===== src/rtl/ysyx_25030093_ifu_pkg.sv =====
// Shared types and constants for the instruction fetch unit.
package ysyx_25030093_ifu_pkg;

   localparam int unsigned IFU_ADDR_W       = 32;
   localparam logic [31:0] DEFAULT_RESET_PC = 32'h8000_0000;

   localparam logic [1:0] FAULT_NONE     = 2'b00;
   localparam logic [1:0] FAULT_MISALIGN = 2'b01;
   localparam logic [1:0] FAULT_BUSERR   = 2'b10;

   localparam logic [1:0] RESP_OKAY = 2'b00;

   typedef enum logic [2:0] {
      S_LAUNCH = 3'd0,
      S_REQ    = 3'd1,
      S_WAIT_R = 3'd2,
      S_HOLD   = 3'd3,
      S_IDLE   = 3'd4
   } ifu_state_e;

endpackage


===== src/rtl/ysyx_25030093_ifu.sv =====
// Instruction fetch unit: one AXI4-Lite read per retired instruction, result
// presented to the IDU through a valid/ready handshake.
module ysyx_25030093_ifu
   import ysyx_25030093_ifu_pkg::*;
#(
   parameter int unsigned ADDR_W   = IFU_ADDR_W,
   parameter logic [31:0] RESET_PC = DEFAULT_RESET_PC
) (
   input  logic              clk,
   input  logic              rst,
   input  logic [ADDR_W-1:0] pc,
   input  logic              wbu_done,
   output logic [ADDR_W-1:0] araddr,
   output logic              arvalid,
   input  logic              arready,
   input  logic [31:0]       rdata,
   input  logic [1:0]        rresp,
   input  logic              rvalid,
   output logic              rready,
   output logic [31:0]       inst,
   output logic [ADDR_W-1:0] inst_pc,
   output logic [1:0]        fault,
   output logic              out_valid,
   input  logic              out_ready,
   output logic [31:0]       fetch_count
);

   ifu_state_e state;

   // Single registered FSM; every output is a flop updated here.
   always_ff @(posedge clk) begin
      if (rst) begin
         state       <= S_LAUNCH;
         arvalid     <= 1'b0;
         rready      <= 1'b0;
         out_valid   <= 1'b0;
         inst        <= 32'h0;
         inst_pc     <= ADDR_W'(RESET_PC);
         fault       <= FAULT_NONE;
         araddr      <= '0;
         fetch_count <= 32'h0;
      end else begin
         case (state)
            S_LAUNCH: begin
               araddr  <= pc;
               inst_pc <= pc;
               // A misaligned PC never reaches the bus; report it directly.
               if (pc[1:0] != 2'b00) begin
                  inst      <= 32'h0;
                  fault     <= FAULT_MISALIGN;
                  out_valid <= 1'b1;
                  state     <= S_HOLD;
               end else begin
                  arvalid <= 1'b1;
                  state   <= S_REQ;
               end
            end
            S_REQ: begin
               if (arready) begin
                  arvalid <= 1'b0;
                  rready  <= 1'b1;
                  state   <= S_WAIT_R;
               end
            end
            S_WAIT_R: begin
               if (rvalid) begin
                  inst      <= rdata;
                  fault     <= (rresp == RESP_OKAY) ? FAULT_NONE : FAULT_BUSERR;
                  rready    <= 1'b0;
                  out_valid <= 1'b1;
                  state     <= S_HOLD;
               end
            end
            S_HOLD: begin
               // A retire coinciding with the accept starts the next fetch at once.
               if (out_ready) begin
                  out_valid   <= 1'b0;
                  fetch_count <= fetch_count + 32'd1;
                  state       <= wbu_done ? S_LAUNCH : S_IDLE;
               end
            end
            S_IDLE: begin
               if (wbu_done) state <= S_LAUNCH;
            end
            default: state <= S_LAUNCH;
         endcase
      end
   end

endmodule


===== config.mk =====
export PLATFORM = asap7
export DESIGN_NAME = ysyx_25030093_ifu
export DESIGN_NICKNAME = d
export VERILOG_FILES = /design/src/rtl/ysyx_25030093_ifu_pkg.sv /design/src/rtl/ysyx_25030093_ifu.sv
export SDC_FILE = /design/constraint.sdc
export NUM_CORES = 1
export LEC_CHECK = 0
export BUFFER_PORTS_ARGS = -buffer_cell BUFx2_ASAP7_75t_R
export CORE_MARGIN = 1.2
export CORE_UTILIZATION = 30
export CORNER = BC
export DETAILED_ROUTE_END_ITERATION = 10
export HOLD_SLACK_MARGIN = 2.0
export PLACE_DENSITY_LB_ADDON = 0.05
export SYNTH_ARGS = -nofsm -noshare
export SYNTH_HDL_FRONTEND = slang
export SYNTH_SLANG_ARGS = --single-unit
export TNS_END_PERCENT = 30

===== constraint.sdc =====
# times in ps, capacitances in fF
create_clock -name clk -period 550 [get_ports clk]
set_clock_uncertainty 10 [all_clocks]
set_input_delay 27.5 -clock clk [delete_from_list [all_inputs] [get_ports clk]]
set_output_delay 27.5 -clock clk [all_outputs]
set_load 0.5 [all_outputs]

## Word-level counts from Yosys, hierarchy flattened

Cells that the tools add are included.

| storage, ports and cells | value |
|---|---|
| bits in registers | 136 |
| latch bits | 0 |
| memory bits (writable) | 0 |
| ROM bits | 0 |
| input port bits | 72 |
| output and inout port bits | 133 |
| word-level logic and storage cells | 57 |
| memories | 0 |

| cells by class | value |
|---|---|
| add/subtract/negate cells | 1 |
| $mul | 0 |
| divide/modulo/power cells | 0 |
| order comparisons | 0 |
| equal/unequal tests | 10 |
| shift-type cells | 0 |
| multiplexer cells | 24 |
| bitwise logic cells | 0 |
| reductions and logical operators | 13 |

Operators by type and width:

| kind | number |
|---|---|
| $mux 32 | 2 |
| $pmux 32 s2 | 1 |
| $add 32x1->32 const B | 1 |
| $mux 3 | 5 |
| $pmux 3 s5 | 1 |
| $ne 2x2->1 const B | 6 |
| $reduce_and 3->1 | 3 |
| $mux 2 | 4 |
| $reduce_and 4->1 | 2 |
| $reduce_bool 2->1 | 4 |
| $mux 1 | 7 |
| $eq 3x2->1 const B | 2 |
| $pmux 1 s2 | 2 |
| $pmux 2 s2 | 1 |
| $eq 3x1->1 const B | 1 |
| $eq 3x3->1 const B | 1 |
| $logic_not 3->1 | 1 |
| $pmux 1 s3 | 1 |
| $reduce_bool 3->1 | 1 |
| $logic_not 2->1 | 1 |
| $reduce_and 2->1 | 1 |

## Longest topological paths before layout

Gate-level depths: netlist of the first run.

| depth | value |
|---|---|
| depth after elaboration | 4 |
| depth in mapped cells | 8 |

## Least setup slack after synthesis of the first run

Ideal clock, no wire load.

| timing path | value |
|---|---|
| path kind | register -> register |
| start | reg state[0] |
| end | reg fetch_count[17] |
| arrival time | 199.5 ps |
| slack | 325.6 ps |
| cell stages (with the launch flop) | 9 |
| buffers on the path | 3 |
| cells stage by stage | DFFHQNx1 -> BUFx6f -> OR2x2 -> BUFx6f -> OR5x1 -> BUFx6f -> OR4x1 -> XNOR2x1 -> AND2x4 |

| between the ends | value |
|---|---|
| word-level cells in the longest chain between the ends | 2 |

RTL lines:

| what | line | RTL |
|---|---|---|
| from (decl) | ysyx_25030093_ifu.sv:28 | `ifu_state_e state;` |
| from (signal assigned) | ysyx_25030093_ifu.sv:79 | `state <= wbu_done ? S_LAUNCH : S_IDLE;` |
| $eq 3x2->1 | ysyx_25030093_ifu.sv:43 | `case (state)` |
| $reduce_and 2->1 (no line) | - |  |
| to (signal assigned) | ysyx_25030093_ifu.sv:78 | `fetch_count <= fetch_count + 32'd1;` |
| to (decl) | ysyx_25030093_ifu.sv:25 | `output logic [31:0] fetch_count` |

Every way passes these cells.
A chain may end at the register's enable or synchronous reset.

## Worst setup path after layout of the first run

| timing path | value |
|---|---|
| start | reg state[1] |
| end | reg fault[1] |

| between the ends | value |
|---|---|
| word-level cells in the longest chain between the ends | 3 |
| elaborated cells between the ends (all ways) | 7 |
| those cells by class | eq/ne (3); mux (1); reduce/logical (3) |

RTL lines:

| what | line | RTL |
|---|---|---|
| $eq 3x2->1 or $logic_not 3->1 (tied branches) | ysyx_25030093_ifu.sv:43 |  |
| $ne 2x2->1 (no line) or $reduce_bool 2->1 (tied branches) | - |  |
| $reduce_and 3->1 (no line) | - |  |
| to (signal assigned) | ysyx_25030093_ifu.sv:68 | `fault <= (rresp == RESP_OKAY) ? FAULT_NONE : FAULT_BUSERR;` |
| to (decl) | ysyx_25030093_ifu.sv:22 | `output logic [1:0] fault,` |

Parallel ways exist; a longest one is shown, timed or not.

==> out/results.ini, run 1 <==
[run_status]
status=completed

[die]
die_area_um2=314
die_h_um=17.7
core_um2=230
rows=56
initial_core_util=0.306
die_w_um=17.7
ios=205

[cts]
clk_pin_slew_ps=22
cts_made_buffers=9
postCtsSetupBuffers=0
cts_tree=built
cts_sinks=105
clockRootBuffer=BUFx4
htreeDepth=3
clock_latency_ps=49
cts_buffer_depth=2
postCtsResizedCells=0

[place]
dp_hpwl_mm=1.27
gp_congestion=0.510
placed_area_um2=83.5
place.port_buffers=204
dp_cells=815

[critical_path]
critPathBufInv=3
worst_path_max_delay_cell=DFFHQNx1
critPathCaptureType=flop
reg2reg_slack_ps=233
worstPathCellList=BUFx3, INVx1, AND3x1, OA21x2, BUFx2, AO21x1, AND2x2
cp.required_ps=582
arrival_ps=349
critPathLaunchType=flop
critPathKind=flop to flop
cp_max_fo=33
cp_top_family=flip-flops
slowest_delay_ps=88

[timing]
finalCriticalPeriod_ps=317
fin_tns_setup_ps=0
worst_pin_slew_ps=234
maxSlewHeadroom=0.267
drv_slew=0
fmax_mhz=3160
finalCritPeriodShare=0.576
rsz0062_at_grt=false
hold_slack_ps=6.31
hold_viol_final=0
setup-violations-final=0

[detailed_routing]
ant_nets=0
drc=0
drt_iter0_drc=60
viasPerCell=5.97
dr.pass1.iters=4
wl_per_cell_um=1.86
via_count=5785
drt-total-wl_mm=1.80

[worst_hold_path]
hold_class=input pin to flop

[global_route]
grt_overflow=0
grt_max_degree=101
grt_pass1_vias=5666
grt_pass1_wl_mm=2.82
grt_use_total=0.0682

[cells_and_area]
drive_above_1_share=0.552
multi_input_area_um2=29.9
antennaDiodeCount=0
fin_cells=969
finalInstanceArea_um2=95.4
regArea_um2=30.6
final_nets=924
syn2layout_area_growth_pct=35.4
fill_cells=1235

[power]
pwr-share-comb=0.264
cellPowerDensity_mw_per_mm2=7200
swShare=0.272
ir_worst_vdd_v=0.00182
pwr-share-seq=0.483
clkPwrFrac=0.253
p_sw_uw=187
p_leak_nw=57.1
finalPower_uw=686
intPower_uw=500

[yosys]
yosysWarnings=1
yosys.area.top_type=DFFHQNx1
ys.flop_type=DFFHQNx1
synthTopCellsByCount=INVx1 (108), DFFHQNx1 (105), BUFx2 (62)
syn_inst=565
syn_avg_cell_area_um2=0.125
yosysMostFrequentCell=INVx1
yosys_register_bits=105
synth_seq_area_share=0.435
synthesis.area_um2=70.4
synthDistinctLibCells=23
yosys.area.top_type_share=0.435
ys_async_sr_fraction=0
synthTopCellsByArea=DFFHQNx1 (43%), INVx1 (6.7%), AND2x2 (6.5%)
syn-num-nets=637

[run]
cap_viol_max_count=0

-- stage by stage --
| stage | utilization | setup WS, ps |
|---|---|---|
| floorplan | - | 326 |
| global placement | 0.363 | 244 |
| detailed placement | 0.363 | 241 |
| CTS | 0.414 | 233 |
| global route | 0.414 | 220 |
| finish | 0.414 | 233 |
-- sequential cells by signal (all words and copies together), names as in the netlist --
register and cells:
out_valid 1, fetch_count 32, inst_pc 1, inst 32
rready 1, araddr 32, fault 2, arvalid 1
state 3
-- cells by family (layout without fill, tap and decap cells) --
| family | count (synthesis) | after routing | share of synthesized area |
|---|---|---|---|
| AND/OR/NAND/NOR | 144 | 144 | 0.187 |
| XOR/XNOR | 18 | 18 | 0.0424 |
| AO/OA/AOI/OAI | 123 | 123 | 0.195 |
| flip-flops | 105 | 105 | 0.435 |
| buffers and inverters | 175 | 467 | 0.141 |
-- layer usage --
metal / global-route usage / vias up / wire (µm)
M7: 0 / - / 0
M6: 0 / 0 / 0
M5: 0.0246 / 0 / 83
M4: 0.0302 / 101 / 149
M3: 0.124 / 316 / 777
M2: 0.157 / 2989 / 792
M1: - / 2379 / -
-- final timing paths --
check | depth (start not counted) | from | end
worst max-delay path | 7 | state[1] | fault[1]
worst min-delay path | 4 | rst | state[1]
worst max register to register | 7 | state[1] | fault[1]
worst min register to register | 2 | fetch_count[31] | fetch_count[31]
-- cells in the final DEF (no fill, tap or decap) --
master	count
OR2x2	9
NOR2x1	5
OR4x1	20
AO22x1	32
NAND2x1	11
INVx3	2
OA211x2	35
XNOR2x2	11
AND2x4	1
INVx5	1
BUFx4f	1
AOI21x1	2
BUFx12	2
OAI21x1	8
AND3x1	18
AO21x1	39
BUFx2	343
INVx1	107
DFFHQNx1	105
OA21x2	5
BUFx3	1
INVx2	1
OR5x1	8
AND2x2	52
XNOR2x1	7
BUFx4	9
OR3x1	20
AOI211x1	2
-- repair_timing --
item / in CTS / in global routing
hold buffers: 138 / 0
setup endpoints to repair: 0 / 0
hold endpoints to repair: 72 / 0
-- power groups by stage --
stage          combinational [mW]  clock, mW  sequential (mW)
4_1_cts                     0.184      0.178            0.332
3_5_place_dp                0.162          0            0.344
2_1_floorplan               0.126          0            0.339
5_1_grt                     0.193      0.186            0.333
6_report                    0.181      0.174            0.332
3_3_place_gp                0.161          0            0.344
-- area by class of cell --
cell class | count | area share
Timing Repair Buffer | 343 | 0.262
Clock inverter | 3 | 0.00260
Sequential cell | 105 | 0.321
Tap cell | 112 | 0.0343
Multi-Input combinational cell | 285 | 0.313
Clock buffer | 13 | 0.0165
Inverter | 108 | 0.0497
-- tightest hold or removal path: cells and delay by family --
| kind | cells | cell delay, ps |
|---|---|---|
| buf+inv | 3 | 43 |
| compound gates | 1 | 8 |
(Power assumes the default switching activity.)
==> run 2, diff against run 1 <==
==> constraint.sdc (replaced) <==
# times in ps, capacitances in fF
create_clock -name clk -period 330 [get_ports clk]
set_clock_uncertainty 10 [all_clocks]
set_input_delay 16.5 -clock clk [delete_from_list [all_inputs] [get_ports clk]]
set_output_delay 16.5 -clock clk [all_outputs]
set_load 0.5 [all_outputs]
==> run 2 against run 1 <==
Via count up 6.2%. Critical endpoint is now fetch_count[21]. Die area unchanged. Critical path depth down 2. First-iteration DRC count up 27%. Largest power group unchanged. Largest cell class unchanged.
==> out/results.ini, run 2 (synthesis results as in run 1) <==
[run_status]
status=completed

[cells_and_area]
drive_above_1_share=0.587
final_cell_mix=BUFx2 (412), INVx1 (107), DFFHQNx1 (105), AND2x2 (52), AO21x1 (39)
multi_input_area_um2=29.9
antennaDiodeCount=0
final_common_cell=BUFx2
final_nets=997
regArea_um2=30.6
top_regs=araddr: 32 flops, fetch_count: 32 flops, inst: 32 flops
finalInstanceArea_um2=101
syn2layout_area_growth_pct=43.3
fill_cells=1231
fin_cells=1041

[place]
dp_hpwl_mm=1.26
placed_area_um2=83.9
place.port_buffers=204
dp_cells=819
gp_congestion=0.506

[critical_path]
reg2reg_from=state[1]
cp.required_ps=362
arrival_ps=287
critPathLaunchType=flop
r2r-end=fetch_count[21]
r2r_cells=5
critPathCaptureType=flop
cp_max_fo=14
reg2reg_slack_ps=75
critPathKind=flop to flop

[detailed_routing]
drt_iter0_drc=76
wl_per_cell_um=1.77
drt-total-wl_mm=1.85
dr.pass1.iters=3
viasPerCell=5.90
drc=0
via_count=6141
ant_nets=0

[worst_hold_path]
min-delay-start=rresp[0]
hold_depth=5
hold_end=fault[1]
hold_class=input pin to flop

[global_route]
grt_max_degree=51
grt_use_total=0.0702
grt_pass1_vias=5904
grt_pass1_wl_mm=2.90
grt_overflow=0

[timing]
fin_tns_setup_ps=0
finalCritPeriodShare=0.772
fmax_mhz=3930
hold_viol_final=0
drv_slew=0
setup-violations-final=0
hold_slack_ps=7.24
finalCriticalPeriod_ps=255
maxSlewHeadroom=0.525
worst_pin_slew_ps=152
rsz0062_at_grt=false

[cts]
cts_buffer_depth=2
cts_tree=built
clk_pin_slew_ps=23
hold_buffers=170
postCtsResizedCells=0
htreeDepth=3
cts_sinks=105
clock_latency_ps=50
clockRootBuffer=BUFx4
postCtsSetupBuffers=0
cts_made_buffers=9

[power]
p_leak_nw=61.2
ir_worst_vdd_v=0.00360
cellPowerDensity_mw_per_mm2=11900

[die]
core_um2=230
die_h_um=17.7
initial_core_util=0.306
ios=205
die_w_um=17.7
die_area_um2=314
rows=56

[run]
cap_viol_max_count=0

==> run 2: cell count changes in the layout (fill, tap and decap cells not counted) <==
cell / change
BUFx12: -1
BUFx2: +69
BUFx24: +1
BUFx3: +3
BUFx4f: -1
BUFx6f: +1
==> run 2: routing by layer <==
layer  routed length [µm]  part of all wire  global-route usage  up-vias
M3                    820              0.44               0.129      333
M4                    146             0.079              0.0265       98
M1                      -                 -                   -     2525
M5                     84             0.046              0.0315        0
M6                      0                 0                   0        0
M7                      0                 0                   0        -
M2                    795              0.43               0.158     3185
==> run 2: cell type report <==
| class | instances | share of cell area |
|---|---|---|
| Sequential cell | 105 | 0.304 |
| Timing Repair Buffer | 416 | 0.302 |
| Multi-Input combinational cell | 285 | 0.296 |
| Inverter | 108 | 0.0470 |
| Tap cell | 112 | 0.0324 |
| Clock buffer | 12 | 0.0165 |
| Clock inverter | 3 | 0.00246 |
==> run 2: stage by stage <==
step / total power [mW] / util / setup WS (ps)
2_1_floorplan: 0.774 / - / 106
3_3_place_gp: 0.842 / 0.364 / 76.1
4_1_cts: 1.20 / 0.426 / 74.6
3_5_place_dp: 0.843 / 0.364 / 74.9
5_1_grt: 1.24 / 0.438 / 65.8
6_report: 1.20 / 0.438 / 75.3
==> run 2: power by group <==
part	switching, mW	total [mW]	leakage (nW)	internal (mW)
clock network	0.168	0.304	1.59	0.136
logic	0.142	0.347	42.6	0.206
registers	0.0145	0.549	17.1	0.535
total	0.324	1.20	61.2	0.877
==> run 2: worst max-delay path by stage <==
| stage | from | endpoint | slack, ps |
|---|---|---|---|
| after floorplan | state[0] | fetch_count[17] | 106 |
| after global placement | state[1] | fetch_count[21] | 76 |
| after detailed placement | state[1] | fetch_count[21] | 75 |
| after CTS | state[2] | araddr[23] | 75 |
| after global routing | state[2] | araddr[24] | 66 |
| final | state[1] | fetch_count[21] | 75 |
==> run 2: worst max-delay path, cell delays in order (launching register included) <==
cell and delay, ps:
DFFHQNx1 59, OR2x2 33, OR5x1 66, OR5x1 40, XNOR2x2 21, AND2x2 14
